[src/rtl/branch_resolve_if.sv]
// Handshake/bus bundle between EX, the branch resolve unit and the fetch PC mux.
// The slave modport is the resolve unit; the master modport is the EX/fetch side.
interface branch_resolve_if #(
  parameter int XLEN = 32
);
  logic            ex_valid;
  logic            ex_is_jump;
  logic [2:0]      ex_funct3;
  logic [XLEN-1:0] ex_pc;
  logic [XLEN-1:0] ex_imm;
  logic [XLEN-1:0] ex_jump_target;
  logic            ex_pred_taken;
  logic [XLEN-1:0] ex_pred_target;
  logic            alu_zero;
  logic            alu_negative;
  logic            alu_overflow;
  logic            alu_carry;
  logic            redirect_ready;
  logic            redirect_valid;
  logic [XLEN-1:0] redirect_pc;
  logic            flush;
  logic            ex_stall;
  logic            illegal_cond;

  modport slave (
    input  ex_valid, ex_is_jump, ex_funct3, ex_pc, ex_imm, ex_jump_target,
           ex_pred_taken, ex_pred_target, alu_zero, alu_negative,
           alu_overflow, alu_carry, redirect_ready,
    output redirect_valid, redirect_pc, flush, ex_stall, illegal_cond
  );

  modport master (
    output ex_valid, ex_is_jump, ex_funct3, ex_pc, ex_imm, ex_jump_target,
           ex_pred_taken, ex_pred_target, alu_zero, alu_negative,
           alu_overflow, alu_carry, redirect_ready,
    input  redirect_valid, redirect_pc, flush, ex_stall, illegal_cond
  );
endinterface

[src/rtl/branch_resolve_unit.sv]
// Resolves EX branches/jumps from ALU subtract flags and requests a fetch redirect on mispredict.
// Optional statistics counters are compiled in with `define BRANCH_STATS_EN.
module branch_resolve_unit #(
  parameter int XLEN = 32
`ifdef BRANCH_STATS_EN
  , parameter int STAT_W = 32
`endif
) (
  input  logic                   clk,
  input  logic                   rst_n,
  branch_resolve_if.slave        bus
`ifdef BRANCH_STATS_EN
  , output logic [STAT_W-1:0]    stat_branches,
  output logic [STAT_W-1:0]      stat_taken,
  output logic [STAT_W-1:0]      stat_mispredicts
`endif
);

  typedef enum logic {IDLE, REDIRECT} state_t;

  state_t          state;
  logic            redirect_valid_q;
  logic            ex_stall_q;
  logic            illegal_q;
  logic [XLEN-1:0] redirect_pc_q;

  logic            illegal;
  logic            actual_taken;
  logic [XLEN-1:0] taken_target;
  logic [XLEN-1:0] fall_through;
  logic [XLEN-1:0] correct_pc;
  logic            mispredict;
  logic            accept;

  function automatic logic cond_taken(input logic [2:0] f3, input logic z,
                                      input logic n, input logic v, input logic c);
    case (f3)
      3'b000:  return z;
      3'b001:  return !z;
      3'b100:  return n ^ v;
      3'b101:  return !(n ^ v);
      3'b110:  return !c;
      3'b111:  return c;
      default: return 1'b0;
    endcase
  endfunction

`ifdef BRANCH_STATS_EN
  function automatic logic [STAT_W-1:0] sat_inc(input logic [STAT_W-1:0] x);
    return (&x) ? x : x + 1'b1;
  endfunction
`endif

  always_comb begin
    illegal      = !bus.ex_is_jump && (bus.ex_funct3[2:1] == 2'b01);
    actual_taken = bus.ex_is_jump ||
                   cond_taken(bus.ex_funct3, bus.alu_zero, bus.alu_negative,
                              bus.alu_overflow, bus.alu_carry);
    taken_target = bus.ex_is_jump ? bus.ex_jump_target : bus.ex_pc + bus.ex_imm;
    fall_through = bus.ex_pc + XLEN'(4);
    correct_pc   = actual_taken ? taken_target : fall_through;
    mispredict   = !illegal &&
                   ((actual_taken != bus.ex_pred_taken) ||
                    (actual_taken && (taken_target != bus.ex_pred_target)));
    accept       = (state == IDLE) && bus.ex_valid;
  end

  // EX inputs are only sampled in IDLE; REDIRECT waits solely on the fetch handshake.
  always_ff @(posedge clk or negedge rst_n) begin
    if (!rst_n) begin
      state            <= IDLE;
      redirect_valid_q <= 1'b0;
      ex_stall_q       <= 1'b0;
      illegal_q        <= 1'b0;
      redirect_pc_q    <= '0;
    end else begin
      illegal_q <= 1'b0;
      case (state)
        IDLE: begin
          if (accept) begin
            if (illegal) begin
              illegal_q <= 1'b1;
            end else if (mispredict) begin
              redirect_pc_q    <= correct_pc;
              redirect_valid_q <= 1'b1;
              ex_stall_q       <= 1'b1;
              state            <= REDIRECT;
            end
          end
        end
        REDIRECT: begin
          if (bus.redirect_ready) begin
            redirect_valid_q <= 1'b0;
            ex_stall_q       <= 1'b0;
            state            <= IDLE;
          end
        end
        default: state <= IDLE;
      endcase
    end
  end

  assign bus.redirect_valid = redirect_valid_q;
  assign bus.redirect_pc    = redirect_pc_q;
  assign bus.ex_stall       = ex_stall_q;
  assign bus.illegal_cond   = illegal_q;
  assign bus.flush          = redirect_valid_q & bus.redirect_ready;

`ifdef BRANCH_STATS_EN
  // Illegal conditions count as accepted, not-taken, and never as mispredicts.
  always_ff @(posedge clk or negedge rst_n) begin
    if (!rst_n) begin
      stat_branches    <= '0;
      stat_taken       <= '0;
      stat_mispredicts <= '0;
    end else if (accept) begin
      stat_branches <= sat_inc(stat_branches);
      if (actual_taken && !illegal) stat_taken <= sat_inc(stat_taken);
      if (mispredict) stat_mispredicts <= sat_inc(stat_mispredicts);
    end
  end
`endif

endmodule

[src/flat_wrapper.sv]
// flat-port wrapper written by rule: the top's interface ports become plain ports
module branch_resolve_unit_flat 
#(
  parameter int XLEN = 32

)
  (clk, rst_n, bus_ex_valid, bus_ex_is_jump, bus_ex_funct3, bus_ex_pc, bus_ex_imm, bus_ex_jump_target, bus_ex_pred_taken, bus_ex_pred_target, bus_alu_zero, bus_alu_negative, bus_alu_overflow, bus_alu_carry, bus_redirect_ready, bus_redirect_valid, bus_redirect_pc, bus_flush, bus_ex_stall, bus_illegal_cond);
  branch_resolve_if #(.XLEN(XLEN)) bus_i ();
  input  logic clk;
  input  logic rst_n;
  input wire logic [$bits(bus_i.ex_valid)-1:0] bus_ex_valid;
  input wire logic [$bits(bus_i.ex_is_jump)-1:0] bus_ex_is_jump;
  input wire logic [$bits(bus_i.ex_funct3)-1:0] bus_ex_funct3;
  input wire logic [$bits(bus_i.ex_pc)-1:0] bus_ex_pc;
  input wire logic [$bits(bus_i.ex_imm)-1:0] bus_ex_imm;
  input wire logic [$bits(bus_i.ex_jump_target)-1:0] bus_ex_jump_target;
  input wire logic [$bits(bus_i.ex_pred_taken)-1:0] bus_ex_pred_taken;
  input wire logic [$bits(bus_i.ex_pred_target)-1:0] bus_ex_pred_target;
  input wire logic [$bits(bus_i.alu_zero)-1:0] bus_alu_zero;
  input wire logic [$bits(bus_i.alu_negative)-1:0] bus_alu_negative;
  input wire logic [$bits(bus_i.alu_overflow)-1:0] bus_alu_overflow;
  input wire logic [$bits(bus_i.alu_carry)-1:0] bus_alu_carry;
  input wire logic [$bits(bus_i.redirect_ready)-1:0] bus_redirect_ready;
  output wire logic [$bits(bus_i.redirect_valid)-1:0] bus_redirect_valid;
  output wire logic [$bits(bus_i.redirect_pc)-1:0] bus_redirect_pc;
  output wire logic [$bits(bus_i.flush)-1:0] bus_flush;
  output wire logic [$bits(bus_i.ex_stall)-1:0] bus_ex_stall;
  output wire logic [$bits(bus_i.illegal_cond)-1:0] bus_illegal_cond;
  assign bus_i.ex_valid = bus_ex_valid;
  assign bus_i.ex_is_jump = bus_ex_is_jump;
  assign bus_i.ex_funct3 = bus_ex_funct3;
  assign bus_i.ex_pc = bus_ex_pc;
  assign bus_i.ex_imm = bus_ex_imm;
  assign bus_i.ex_jump_target = bus_ex_jump_target;
  assign bus_i.ex_pred_taken = bus_ex_pred_taken;
  assign bus_i.ex_pred_target = bus_ex_pred_target;
  assign bus_i.alu_zero = bus_alu_zero;
  assign bus_i.alu_negative = bus_alu_negative;
  assign bus_i.alu_overflow = bus_alu_overflow;
  assign bus_i.alu_carry = bus_alu_carry;
  assign bus_i.redirect_ready = bus_redirect_ready;
  assign bus_redirect_valid = bus_i.redirect_valid;
  assign bus_redirect_pc = bus_i.redirect_pc;
  assign bus_flush = bus_i.flush;
  assign bus_ex_stall = bus_i.ex_stall;
  assign bus_illegal_cond = bus_i.illegal_cond;
  branch_resolve_unit #(.XLEN(XLEN)) u_core (.clk(clk), .rst_n(rst_n), .bus(bus_i));
endmodule
[config.mk]
export PLATFORM = asap7
export DESIGN_NAME = branch_resolve_unit_flat
export DESIGN_NICKNAME = d
export VERILOG_FILES = /design/src/rtl/branch_resolve_if.sv /design/src/rtl/branch_resolve_unit.sv /design/src/flat_wrapper.sv
export SDC_FILE = /design/constraint.sdc
export NUM_CORES = 1
export LEC_CHECK = 0
export BUFFER_PORTS_ARGS = -buffer_cell BUFx2_ASAP7_75t_R
export CAP_MARGIN = 20
export CORE_UTILIZATION = 40
export CORNER = TC
export CTS_CLUSTER_SIZE = 30
export DETAILED_ROUTE_END_ITERATION = 10
export GPL_TIMING_DRIVEN = 0
export MAX_ROUTING_LAYER = M5
export SLEW_MARGIN = 10
export SYNTH_ARGS = -nofsm -noshare
export SYNTH_HDL_FRONTEND = slang
export SYNTH_SLANG_ARGS = --single-unit
[constraint.sdc]
# times in ps, capacitances in fF
create_clock -name clk -period 1000 [get_ports clk]
set_input_delay 100 -clock clk [delete_from_list [all_inputs] [get_ports clk]]
set_output_delay 100 -clock clk [all_outputs]
set_load 2 [all_outputs]
Yosys cells after proc, flatten, opt, wreduce, memory -nomap -nowiden
Cells that the tools add are included.
- register bits: 35
- bits of input ports: 141
- output and inout port bits: 36
- word-level logic and storage cells: 52
- add/subtract/negate cells: 2
- equality and inequality tests: 12
- multiplexer cells: 16
- bitwise logic cells: 4
- reduce and logical (&&, ||, !) cells: 14
- operators with widths (cell ; count):
    2-to-1 mux 32 bit ; 2
    adder 32 x 3 -> 32 bit, second input constant ; 1
    adder 32 bit ; 1
    inequality test 32 bit ; 1
    equality test 3 bit, second input constant ; 4
    2-to-1 mux 1 bit ; 11
    AND reduction 4 bit ; 2
    one-hot mux 1 bit (6 select lines) ; 1
    zero test 1 bit ; 5
    logical AND 1 bit ; 4
    inequality test 2 x 1 -> 1 bit, second input constant ; 2
    inequality test 2 bit, second input constant ; 2
    one-hot mux 1 bit (2 select lines) ; 2
    equality test 3 x 1 -> 1 bit, second input constant ; 1
    zero test 3 bit ; 1
    equality test 2 x 1 -> 1 bit, second input constant ; 1
    logical OR 1 bit ; 2
    NOT 1 bit ; 2
    bitwise AND 1 bit ; 1
    inequality test 1 bit ; 1
    bitwise XOR 1 bit ; 1

Logic depth before layout (Yosys ltp)
Gate-level depths: netlist of the first run.
- depth in word-level cells: 11
- depth in mapped cells: 16
- depth with buffers taken out: 13

Worst setup path after synthesis of the first run
Ideal clock, no wire load.
- kind: input-to-reg
- start point: in bus_ex_imm[0]
- end point: reg u_core.redirect_pc_q[26], in the netlist u_core.bus.redirect_pc[26]
- setup time: 7.7 ps
- arrival: 605.6 ps
- required time: 992.3 ps
- path slack: 386.7 ps
- stages on the path: 16
- buffers on the path: 3
- cells stage by stage: AND2x2 -> FAx1 -> INVx1 -> MAJx2 -> OA21x2 -> OA21x2 -> BUFx3 -> OA211x2 -> OA21x2 -> OR5x1 -> AO221x1 -> OR5x1 -> BUFx3 -> BUFx2 -> OR4x1 -> AND3x2
- longest elaborated chain between the ends: 7
- elaborated cells on any way between the ends: 8
- classes of those cells: 1 x add/sub; 1 x eq/ne; 2 x mux; 4 x reduce/logical
- RTL lines (element ; RTL line ; RTL):
    start: declaration ; flat_wrapper.sv:15 ; input wire logic [$bits(bus_i.ex_imm)-1:0] bus_ex_imm;
    adder 32 bit * ; branch_resolve_unit.sv:59 ; taken_target = bus.ex_is_jump ? bus.ex_jump_target : bus.ex_pc + bus.ex_imm;
    2-to-1 mux 32 bit * ; branch_resolve_unit.sv:59 ;
    inequality test 32 bit ; branch_resolve_unit.sv:64 ; (actual_taken && (taken_target != bus.ex_pred_target)));
    logical AND 1 bit ; branch_resolve_unit.sv:64 ;
    logical OR 1 bit ; branch_resolve_unit.sv:63 ; ((actual_taken != bus.ex_pred_taken) ||
    logical AND 1 bit ; branch_resolve_unit.sv:62 ; mispredict = !illegal &&
    AND reduction 4 bit (no line) ; n/a ;
    end signal: assignment ; branch_resolve_unit.sv:84 ; redirect_pc_q <= correct_pc;
    end: declaration ; branch_resolve_unit.sv:25 ; logic [XLEN-1:0] redirect_pc_q;
Mark *: on every way between the ends. The rest lies on a longest branch, timed or not.
A chain may end at the register's enable or synchronous reset.

Final worst setup path of the first run
- start point: in bus_ex_pc[0]
- end point: reg u_core.redirect_pc_q[24], in the netlist u_core.bus.redirect_pc[24]
- longest elaborated chain between the ends: 7
- elaborated cells on any way between the ends: 9
- classes of those cells: 2 x add/sub; 1 x eq/ne; 2 x mux; 4 x reduce/logical
- RTL lines (element ; RTL line ; RTL):
    start: declaration ; flat_wrapper.sv:14 ; input wire logic [$bits(bus_i.ex_pc)-1:0] bus_ex_pc;
    adder 32 bit ; branch_resolve_unit.sv:59 ;
    2-to-1 mux 32 bit ; branch_resolve_unit.sv:59 ;
    inequality test 32 bit ; branch_resolve_unit.sv:64 ;
    logical AND 1 bit ; branch_resolve_unit.sv:64 ;
    logical OR 1 bit ; branch_resolve_unit.sv:63 ;
    logical AND 1 bit ; branch_resolve_unit.sv:62 ;
    AND reduction 4 bit (no line) ; n/a ;
Several ways; a longest one is shown, not always the timed one.

==> qor.csv, run 1 <==
stage,metric,value,unit
setup_path,path type of the worst setup path,in -> reg,
clock_network,maximum level of the CTS H-tree,2,
setup_path,data arrival time of the worst path,679,ps
floorplan,Floorplan Core Area,303,sq um
placement,routability cong.,0.657,
grt,overflow left after global routing,0,
clock_network,clock network latency to the later pin of the worst-skew pair,55,ps
finish,fraction of layout cells with a size suffix above 1,0.493,
setup_path,critical path cell sequence,BUFx2 > AND2x2 > FAx1 > INVx1 > MAJx2 > OA21x2 > OA21x2 > BUFx3 > OA211x2 > OA21x2 > OR5x1 > AO221x1 > OR5x1 > BUFx3 > BUFx2 > OR4x1 > AND3x2,
drt,number of vias in the routed layout,11200,
drt,post-route M2 wirelength,1510,um
finish,area of all sequential standard cells,13.3,sq um
sta,crit share post-route,0.630,
power,pwr/cell area,2340,nW/um^2
setup_path,CP dominant cell by count,OA21x2,
floorplan,I/O Pins,177,
finish,share of the core filled with cells,0.467,
clock_network,hold bufs inserted after CTS,0,
drt,post-DR vias/cell,8.10,
clock_network,Clock transition at path regs,21,ps
sta,Worst Max-Slew Pin Slew,162,ps
grt,wire length of the first global-routing pass,5410,um
synthesis,library cells used by synthesis,47,
sta,"Min Clock Period, post-route",630,ps
clock_network,TritonCTS clock tree,built,
floorplan,overall die width,19.6,um
clock_network,Setup Buffers After CTS,0,
clock_network,Sinks on Clock Net,35,
synthesis,average cell area after synthesis,0.117,sq um
synthesis,cell types with the highest counts after synthesis,"79 x AO21x1, 76 x INVx1, 69 x NAND2x1",
synthesis,fraction of registers with async set/reset,1.00,
grt,vias in the first global route,10100,
sta,skew final,3.34,ps
synthesis,dominant register cell in the synthesized netlist,DFFASRHQNx1,
synthesis,cell count after synthesis,1063,
power,Leak,105,nW
placement,placed cell count,1377,
finish,Layout Nets,1398,
drt,total detailed-routing wirelength,3580,um
sta,setup repair after global routing missed its margin,no,
finish,diodes inserted,0,
setup_path,slowest library cell on the worst path,FAx1,
setup_path,Worst setup EP type,flop,
finish,Post-Layout Cell Count,1384,
drt,wire per inst,2.59,um
placement,placed wire-length estimate,3070,um
setup_path,longest individual stage delay on the worst path,50,ps
drt,M4 Routed Length,229,um
clock_network,Clock Tree Root,BUFx4,
sta,Final Setup Violations,0,
synthesis,Yosys top cell by area,DFFASRHQNx1,
finish,multi-input gate area in the final layout,101,sq um
run,Max Cap Violations,0,
sta,Slew headroom,0.495,
synthesis,post-synth top area share,0.107,
sta,top achievable clock speed,1.59,GHz
sta,aggregate negative setup slack,0,ps
synthesis,dominant cell by count in the synthesized netlist,AO21x1,
power,Pwr Total,0.000331,W
synthesis,main area contributors after synthesis,"DFFASRHQNx1 11%, XOR2x2 7.4%, XNOR2x2 7.2%",
placement,minimum setup slack after placement,316,ps
setup_path,required time worst endpoint,1049,ps
floorplan,die area,385,sq um
sta,Max Slew Vio Count,0,
floorplan,initial core utilization,0.410,
status,outcome,completed,
drt,number of design rule violations left after detail routing,0,
clock_network,number of buffers inserted during clock tree synthesis,5,
clock_network,maximum count of clock buffers along a single path,2,
sta,endpoints failing hold,0,
hold_path,Worst Hold Class,in -> reg,
grt,pin count of the biggest net entering global routing,36,
setup_path,Max Fanout on Critical Path,10,
setup_path,element type at the critical path start,input port,
drt,total iterations of the first detailed-routing run,4,
power,maximum vdd drop,0.000633,V
setup_path,setup slack of the most critical reg-to-reg path,679,ps
clock_network,post-cts gate resize count,0,
sta,slack of the critical path,370,ps
floorplan,height of the die,19.6,um
synthesis,part of the Yosys area used for sequential elements,0.107,
drt,antenna-violating nets left,0,
synthesis,synthesized cell area,124,sq um
finish,total of fill cells in the finished design,1768,
drt,total length of routed M3 wires,1710,um
placement,input/output buffers,152,
grt,Tot GR Track Use,0.143,
drt,First DRT Iteration DRCs,268,
finish,P&R area growth vs syn,13.8,%
synthesis,number of warnings printed during yosys synthesis,1,
floorplan,cell row count,64,
synthesis,Yosys reg bits,35,
[cell families after synthesis]
family | Yosys count | synth area share
adders and majority gates | 17 | 0.0185
AOI/OAI and AO/OA | 322 | 0.322
other | 1 | 0.000352
buffers and inverters | 150 | 0.0779
DFF | 35 | 0.107
and+or+nand+nor | 425 | 0.329
xor gates and xnor gates | 113 | 0.146
[layer usage]
metal	share of wire	track usage
M4	0.064	0.0162
M7	0	-
M3	0.48	0.225
M6	0	-
M2	0.42	0.262
M5	0.038	0.0255
[placed cells by master, fill, tap and decap left out, types with 40 or more instances in the layout]
cell type  Yosys  layout
OR4x1         42      42
AO21x1        79      79
OA211x2       41      41
INVx1         76      76
AND3x1        42      42
XNOR2x2       56      56
NAND2x1       69      69
BUFx2         52     204
AND4x1        40      40
AND2x2        65      65
OA21x2        41      41
XOR2x2        57      57
[power by group]
part / switching [W] / total [W] / internal, W
sequential: 0.00000501 / 0.0000641 / 0.0000591
clock: 0.0000134 / 0.0000299 / 0.0000165
combinational: 0.000118 / 0.000237 / 0.000119
[critical path, delay by kind of cell]
kind	cells	cell delay (ps)
AND/OR/NAND/NOR	5	185
AO/OA/AOI/OAI	5	168
buffers and inverters	5	136
adder cells (fa/ha/maj)	2	85
[flip-flops by register name (all words and copies together) (netlist names)]
| signal | flops |
|---|---|
| u_core.bus.redirect_pc | 32 |
| u_core.bus.redirect_valid | 1 |
| u_core.state | 1 |
| u_core.bus.illegal_cond | 1 |
[layout make-up]
class                           instances  area share
Sequential cell                        35      0.0938
Timing Repair Buffer                  152      0.0783
Clock buffer                            7     0.00629
Inverter                               76      0.0235
Tie cell                               35      0.0108
Multi-Input combinational cell        877       0.716
Buffer                                 74      0.0449
Tap cell                              128      0.0264
[per-stage QoR]
stage / instance area (sq um) / hold slack, ps
floorplan: 126 / 59.3
global placement: 141 / 64.9
detailed placement: 141 / 65.0
CTS: 141 / 54.6
global route: 141 / 53.7
finish: 141 / 56.1
[path summary, 6_finish.rpt]
path	cells after the start	end	from
min reg2reg	1	u_core.state$_DFF_PN0_	u_core.state$_DFF_PN0_
max in group asynchronous	1	u_core.bus.redirect_pc[28]$_DFFE_PN0P_	rst_n
max	17	u_core.bus.redirect_pc[24]$_DFFE_PN0P_	bus_ex_pc[0]
max reg2reg	7	u_core.bus.redirect_pc[27]$_DFFE_PN0P_	u_core.state$_DFF_PN0_
min in group asynchronous	1	u_core.bus.redirect_pc[1]$_DFFE_PN0P_	rst_n
min	2	u_core.state$_DFF_PN0_	bus_redirect_ready
Note: power is estimated with default switching activity, not from simulation.
==> inputs of run 2 (changes only) <==
--- a/config.mk
+++ b/config.mk
@@ -5,6 +5,7 @@
 export SDC_FILE = /design/constraint.sdc
 export NUM_CORES = 1
 export LEC_CHECK = 0
+export ABC_AREA = 1
 export BUFFER_PORTS_ARGS = -buffer_cell BUFx2_ASAP7_75t_R
 export CAP_MARGIN = 20
 export CORE_UTILIZATION = 40
==> constraint.sdc (replaced) <==
# times in ps, capacitances in fF
create_clock -name clk -period 621 [get_ports clk]
set_input_delay 62.1 -clock clk [delete_from_list [all_inputs] [get_ports clk]]
set_output_delay 62.1 -clock clk [all_outputs]
set_load 2 [all_outputs]
==> run 2 against run 1 <==
Effect of this change:
- critical path depth grew 3
- die area increased by 5.8%
- routed wire length decreased by 7.1%
- register-to-register slack got worse by 330 ps
- non-clock buffer count down 23
- utilization down 1.0 points
- combinational power grew 54%
- clock skew down 0.68 ps
- global-route usage is 1.2 points lower
- first-iteration DRC count fell by 78%
- cell area rose by 5.8%
- cell count is 14% higher
- critical path type unchanged
- largest cell class unchanged
==> qor.csv, run 2 <==
stage,metric,value,unit
status,outcome,completed,
synthesis,dominant cell by count in the synthesized netlist,NAND2x1,
finish,Post-Layout Cell Count,1580,
grt,pin count of the biggest net entering global routing,36,
synthesis,Yosys reg bits,35,
finish,"leading cell types in the layout, fill and taps excluded","245 x NAND2x1, 172 x BUFx2, 166 x INVx1, 163 x NOR2x1, 139 x AOI21x1",
power,Leak,103,nW
floorplan,height of the die,20.2,um
synthesis,number of warnings printed during yosys synthesis,1,
sta,Slew headroom,0.490,
clock_network,Sinks on Clock Net,35,
drt,number of design rule violations left after detail routing,0,
setup_path,data arrival time of the worst path,590,ps
drt,wire per inst,2.11,um
finish,Layout Nets,1587,
sta,setup repair after global routing missed its margin,no,
power,pwr/cell area,3360,nW/um^2
synthesis,part of the Yosys area used for sequential elements,0.100,
finish,max reg flops,32,
synthesis,post-synth top area share,0.162,
floorplan,Floorplan Core Area,328,sq um
hold_path,Worst Hold Class,in -> async,
setup_path,Worst setup EP type,flop,
floorplan,overall die width,20.2,um
sta,crit share post-route,0.889,
synthesis,average cell area after synthesis,0.106,sq um
placement,placed wire-length estimate,3050,um
sta,top achievable clock speed,1.81,GHz
floorplan,I/O Pins,177,
finish,total of fill cells in the finished design,1947,
placement,placed cell count,1572,
drt,number of vias in the routed layout,10500,
setup_path,required time worst endpoint,659,ps
finish,share of the core filled with cells,0.456,
floorplan,cell row count,67,
finish,fraction of layout cells with a size suffix above 1,0.293,
setup_path,Max Fanout on Critical Path,10,
floorplan,die area,408,sq um
clock_network,maximum count of clock buffers along a single path,2,
drt,post-DR vias/cell,6.67,
sta,"Min Clock Period, post-route",552,ps
clock_network,Setup Buffers After CTS,0,
run,Max Cap Violations,0,
setup_path,path type of the worst setup path,in -> reg,
synthesis,cell count after synthesis,1252,
finish,diodes inserted,0,
clock_network,TritonCTS clock tree,built,
synthesis,synthesized cell area,132,sq um
drt,total detailed-routing wirelength,3330,um
placement,input/output buffers,152,
drt,total iterations of the first detailed-routing run,3,
finish,"most common cell after layout, fill and taps aside",NAND2x1,
synthesis,dominant register cell in the synthesized netlist,DFFASRHQNx1,
clock_network,maximum level of the CTS H-tree,2,
setup_path,setup slack of the most critical reg-to-reg path,346,ps
power,maximum vdd drop,0.00104,V
synthesis,fraction of registers with async set/reset,1.00,
finish,P&R area growth vs syn,13.2,%
clock_network,hold bufs inserted after CTS,0,
sta,Worst Max-Slew Pin Slew,163,ps
setup_path,element type at the critical path start,input port,
synthesis,main area contributors after synthesis,"NAND2x1 16%, AOI21x1 12%, OAI21x1 12%",
drt,First DRT Iteration DRCs,60,
sta,aggregate negative setup slack,0,ps
grt,overflow left after global routing,0,
synthesis,library cells used by synthesis,38,
clock_network,post-cts gate resize count,0,
sta,skew final,2.66,ps
synthesis,cell types with the highest counts after synthesis,"245 x NAND2x1, 166 x INVx1, 163 x NOR2x1",
clock_network,clock network latency to the later pin of the worst-skew pair,55,ps
sta,Final Setup Violations,0,
clock_network,Clock transition at path regs,21,ps
floorplan,initial core utilization,0.403,
grt,Tot GR Track Use,0.131,
clock_network,Clock Tree Root,BUFx4,
sta,endpoints failing hold,0,
drt,antenna-violating nets left,0,
clock_network,number of buffers inserted during clock tree synthesis,5,
sta,Max Slew Vio Count,0,
placement,routability cong.,0.654,
grt,wire length of the first global-routing pass,5180,um
grt,vias in the first global route,10100,
synthesis,Yosys top cell by area,NAND2x1,
## run 2: cell count changes in the layout (fill, tap and decap cells not counted), sizes merged, moves of 22 or more
cell   delta
NAND2   +207
OR3      -22
INV      +94
XNOR2    -26
OA21     -24
AND3     -42
AO21     -60
OR4      -41
AOI21   +112
OAI21   +106
BUF      -23
OA211    -41
NOR2    +137
AND4     -39
## run 2: stage by stage
| step | power, W | hold slack, ps | cell area [sq um] | setup slack (ps) |
|---|---|---|---|---|
| finish | 0.000503 | 25.4 | 150 | 68.9 |
| global route | 0.000528 | 29.4 | 150 | 49.9 |
| CTS | 0.000508 | 29.5 | 150 | 72.7 |
| detailed placement | 0.000458 | 71.0 | 149 | 12.4 |
| global placement | 0.000456 | 70.5 | 149 | 14.4 |
| floorplan | 0.000381 | 40.9 | 134 | 103 |
## run 2: where the power goes
| group | switching, W | leakage (nW) | internal [W] |
|---|---|---|---|
| logic | 0.000224 | 96.4 | 0.000141 |
| clock network | 0.0000228 | 1.18 | 0.0000260 |
| registers | 0.00000550 | 5.87 | 0.0000843 |
| total | 0.000252 | 103 | 0.000251 |
## run 2: cells by family after synthesis
logic type / count (synthesis) / share of synthesized area
compound gates: 325 / 0.281
xor+xnor: 81 / 0.0984
fa+ha+maj: 2 / 0.00253
buf+inv: 220 / 0.0939
flops: 35 / 0.100
other cells: 1 / 0.000331
simple gates: 588 / 0.424
## run 2: final timing paths
check,start,to,cells past startpoint
setup / recovery,bus_ex_pc[0],u_core.bus.redirect_pc[5]$_DFFE_PN0P_,20
hold / removal,rst_n,u_core.bus.redirect_pc[4]$_DFFE_PN0P_,1
setup reg to reg,u_core.state$_DFF_PN0_,u_core.bus.redirect_pc[5]$_DFFE_PN0P_,8
hold reg to reg,u_core.bus.redirect_pc[11]$_DFFE_PN0P_,u_core.bus.redirect_pc[11]$_DFFE_PN0P_,3
max in group asynchronous,rst_n,u_core.bus.redirect_pc[28]$_DFFE_PN0P_,1
min in group clk,bus_redirect_ready,u_core.bus.redirect_valid$_DFFE_PN0P_,3
## run 2: routing by layer
| metal | track usage | up-vias | wire [um] |
|---|---|---|---|
| M7 | - | - | 0 |
| M6 | - | 0 | 0 |
| M5 | 0.0251 | 0 | 139 |
| M4 | 0.0122 | 117 | 203 |
| M3 | 0.204 | 493 | 1590 |
| M2 | 0.245 | 5639 | 1390 |
| M1 | - | 4292 | - |
## run 2: critical path, stage by stage
cell and delay, ps:
BUFx2 21, NAND2x1 21, INVx1 16, FAx1 41, INVx1 34, NAND3x1 35
AOI21x1 28, AOI21x1 48, OAI21x1 23, NOR2x1 16, OAI21x1 14, NAND2x1 24
XOR2x1 26, NOR2x1 13, NAND2x1 22, NOR3x1 22, AOI21x1 47, BUFx6f 38
NAND2x1 16, NAND2x2 14
## run 2: layout make-up
type | instances | area [sq um] | share of cell area
Multi-Input combinational cell | 996 | 107 | 0.712
Sequential cell | 35 | 13.3 | 0.0886
Timing Repair Buffer | 152 | 11.1 | 0.0740
Inverter | 169 | 7.44 | 0.0497
Buffer | 51 | 4.99 | 0.0333
Tap cell | 134 | 3.91 | 0.0261
Tie cell | 35 | 1.53 | 0.0102
Clock buffer | 7 | 0.860 | 0.00574
Clock inverter | 1 | 0.0875 | 0.000584
==> inputs of run 3 (changes only) <==
--- a/config.mk
+++ b/config.mk
@@ -7,13 +7,13 @@
 export LEC_CHECK = 0
 export ABC_AREA = 1
 export BUFFER_PORTS_ARGS = -buffer_cell BUFx2_ASAP7_75t_R
-export CAP_MARGIN = 20
-export CORE_UTILIZATION = 40
+export CORE_UTILIZATION = 53
 export CORNER = TC
 export CTS_CLUSTER_SIZE = 30
 export DETAILED_ROUTE_END_ITERATION = 10
 export GPL_TIMING_DRIVEN = 0
 export MAX_ROUTING_LAYER = M5
+export PLACE_DENSITY = 0.77
 export SLEW_MARGIN = 10
 export SYNTH_ARGS = -nofsm -noshare
 export SYNTH_HDL_FRONTEND = slang
==> run 3 against run 2 <==
Effect of this change:
- non-clock buffer count is the same
- via count is 1.2% higher
- count of clock-buffer cells in the layout increased by 1
- first-iteration DRC count up 82%
- cell area shrank 0.36%
- routed wire length decreased by 7.1%
- critical path type unchanged
- largest cell class unchanged
- highest routed layer unchanged
==> qor.csv, run 3 (synthesized netlist as in run 2, its figures left out) <==
stage,metric,value,unit
status,outcome,completed,
hold_path,Worst Hold Class,in -> async,
grt,pin count of the biggest net entering global routing,36,
sta,"Min Clock Period, post-route",549,ps
clock_network,Setup Buffers After CTS,0,
setup_path,required time worst endpoint,657,ps
sta,endpoints failing hold,0,
sta,crit share post-route,0.885,
floorplan,overall die width,17.8,um
sta,Final Setup Violations,0,
power,proportion of power drawn by combinational gates,0.725,
power,clock group share of total power,0.096,
power,switching fraction of total power,0.498,
clock_network,Clock transition at path regs,20,ps
setup_path,Worst setup EP type,flop,
drt,total iterations of the first detailed-routing run,3,
finish,Post-Layout Cell Count,1562,
placement,input/output buffers,152,
setup_path,worst reg2reg path startpoint,u_core.state$_DFF_PN0_,
setup_path,Max Fanout on Critical Path,10,
floorplan,I/O Pins,177,
finish,diodes inserted,0,
power,maximum vdd drop,0.00228,V
placement,placed cell count,1554,
grt,wire length of the first global-routing pass,4870,um
floorplan,die area,317,sq um
drt,number of design rule violations left after detail routing,0,
clock_network,Sinks on Clock Net,35,
sta,WHS,29.1,ps
sta,aggregate negative setup slack,0,ps
finish,Layout Nets,1587,
placement,routability cong.,0.660,
drt,antenna-violating nets left,0,
power,Int Power,0.000252,W
sta,Slew headroom,0.496,
sta,Worst Max-Slew Pin Slew,161,ps
setup_path,path type of the worst setup path,in -> reg,
setup_path,capture instance of the worst register-to-register path,u_core.bus.redirect_pc[7]$_DFFE_PN0P_,
grt,Tot GR Track Use,0.154,
power,reported net switching power,0.000250,W
power,pwr/cell area,3370,nW/um^2
setup_path,data arrival time of the worst path,585,ps
clock_network,TritonCTS clock tree,built,
finish,fraction of layout cells with a size suffix above 1,0.293,
power,Pwr Total,0.000502,W
floorplan,Floorplan Core Area,247,sq um
sta,Max Slew Vio Count,0,
clock_network,hold bufs inserted after CTS,0,
clock_network,maximum level of the CTS H-tree,2,
drt,total detailed-routing wirelength,3090,um
finish,"most common cell after layout, fill and taps aside",NAND2x1,
clock_network,number of buffers inserted during clock tree synthesis,5,
floorplan,initial core utilization,0.536,
finish,multi-input gate area in the final layout,107,sq um
finish,P&R area growth vs syn,12.8,%
sta,setup repair after global routing missed its margin,no,
power,sequential share of power,0.179,
sta,top achievable clock speed,1.82,GHz
clock_network,Clock Tree Root,BUFx4,
setup_path,element type at the critical path start,input port,
setup_path,depth of the worst register-to-register path,8,
finish,total of fill cells in the finished design,1501,
grt,overflow left after global routing,0,
setup_path,setup slack of the most critical reg-to-reg path,348,ps
power,Leak,103,nW
grt,vias in the first global route,9975,
clock_network,post-cts gate resize count,0,
run,Max Cap Violations,0,
placement,placed wire-length estimate,2830,um
drt,First DRT Iteration DRCs,109,
sta,skew final,3.62,ps
clock_network,clock network latency to the later pin of the worst-skew pair,55,ps
finish,area of all sequential standard cells,13.3,sq um
finish,"leading cell types in the layout, fill and taps excluded","245 x NAND2x1, 173 x BUFx2, 166 x INVx1, 163 x NOR2x1, 139 x AOI21x1",
drt,post-DR vias/cell,6.83,
floorplan,height of the die,17.8,um
drt,wire per inst,1.98,um
finish,max reg flops,32,
drt,number of vias in the routed layout,10700,
floorplan,cell row count,58,
clock_network,maximum count of clock buffers along a single path,2,
run 3: cell types whose count changed in the layout (fill, tap and decap cells not counted), sizes merged:
cell | previous run | this run
INV | 170 | 169
BUF | 210 | 211
run 3: power by group through the flow:
stage          clock network [W]  registers, W  logic [W]
2_1_floorplan                  0     0.0000913   0.000290
3_3_place_gp                   0     0.0000915   0.000360
3_5_place_dp                   0     0.0000919   0.000364
4_1_cts                0.0000486     0.0000902   0.000365
5_1_grt                0.0000510     0.0000909   0.000382
6_report               0.0000480     0.0000900   0.000364
run 3: worst max-delay path by stage:
stage,startpoint,endpoint,slack [ps],depth (start not counted)
6_report,bus_ex_pc[0],u_core.bus.redirect_pc[7]$_DFFE_PN0P_,72,20
5_1_grt,bus_ex_pc[0],u_core.bus.redirect_pc[4]$_DFFE_PN0P_,53,20
4_1_cts,bus_ex_pc[0],u_core.bus.redirect_pc[7]$_DFFE_PN0P_,72,20
3_5_place_dp,bus_ex_pc[0],u_core.bus.redirect_pc[17]$_DFFE_PN0P_,15,20
3_3_place_gp,bus_ex_pc[0],u_core.bus.redirect_pc[19]$_DFFE_PN0P_,22,20
2_1_floorplan,bus_ex_imm[0],u_core.bus.redirect_pc[10]$_DFFE_PN0P_,103,19
run 3: critical path, stage by stage:
cell and delay (ps):
BUFx2 21, NAND2x1 21, INVx1 16, FAx1 41, INVx1 34, NAND3x1 35, AOI21x1 28, AOI21x1 47
OAI21x1 23, NOR2x1 16, OAI21x1 14, NAND2x1 23, XOR2x1 26, NOR2x1 13, NAND2x1 22, NOR3x1 22
AOI21x1 46, BUFx6f 39, NAND2x1 15, NAND2x2 14
run 3: per-layer routing:
layer,part of all wire,wire [um],track usage,vias to the layer above
M7,0,0,-,-
M2,0.39,1210,0.285,5681
M5,0.037,115,0.0283,0
M1,-,-,-,4291
M4,0.077,239,0.0111,122
M3,0.49,1530,0.247,572
M6,0,0,-,0
run 3: stage by stage:
step / util / setup slack [ps] / cell area, sq um
after floorplan: - / 103 / 134
after global placement: 0.600 / 21.6 / 148
after detailed placement: 0.600 / 15.4 / 148
after CTS: 0.604 / 72.2 / 149
after global routing: 0.604 / 53.0 / 149
final: 0.604 / 71.6 / 149
run 3: layout make-up:
| type | count | area share |
|---|---|---|
| multi-input cells | 996 | 0.714 |
| inverters | 169 | 0.0498 |
| clock buffers | 8 | 0.00625 |
| well taps | 116 | 0.0227 |
| repair buffers | 152 | 0.0743 |
| tie cells | 35 | 0.0103 |
| flip-flops and latches | 35 | 0.0889 |
| plain buffers | 51 | 0.0334 |
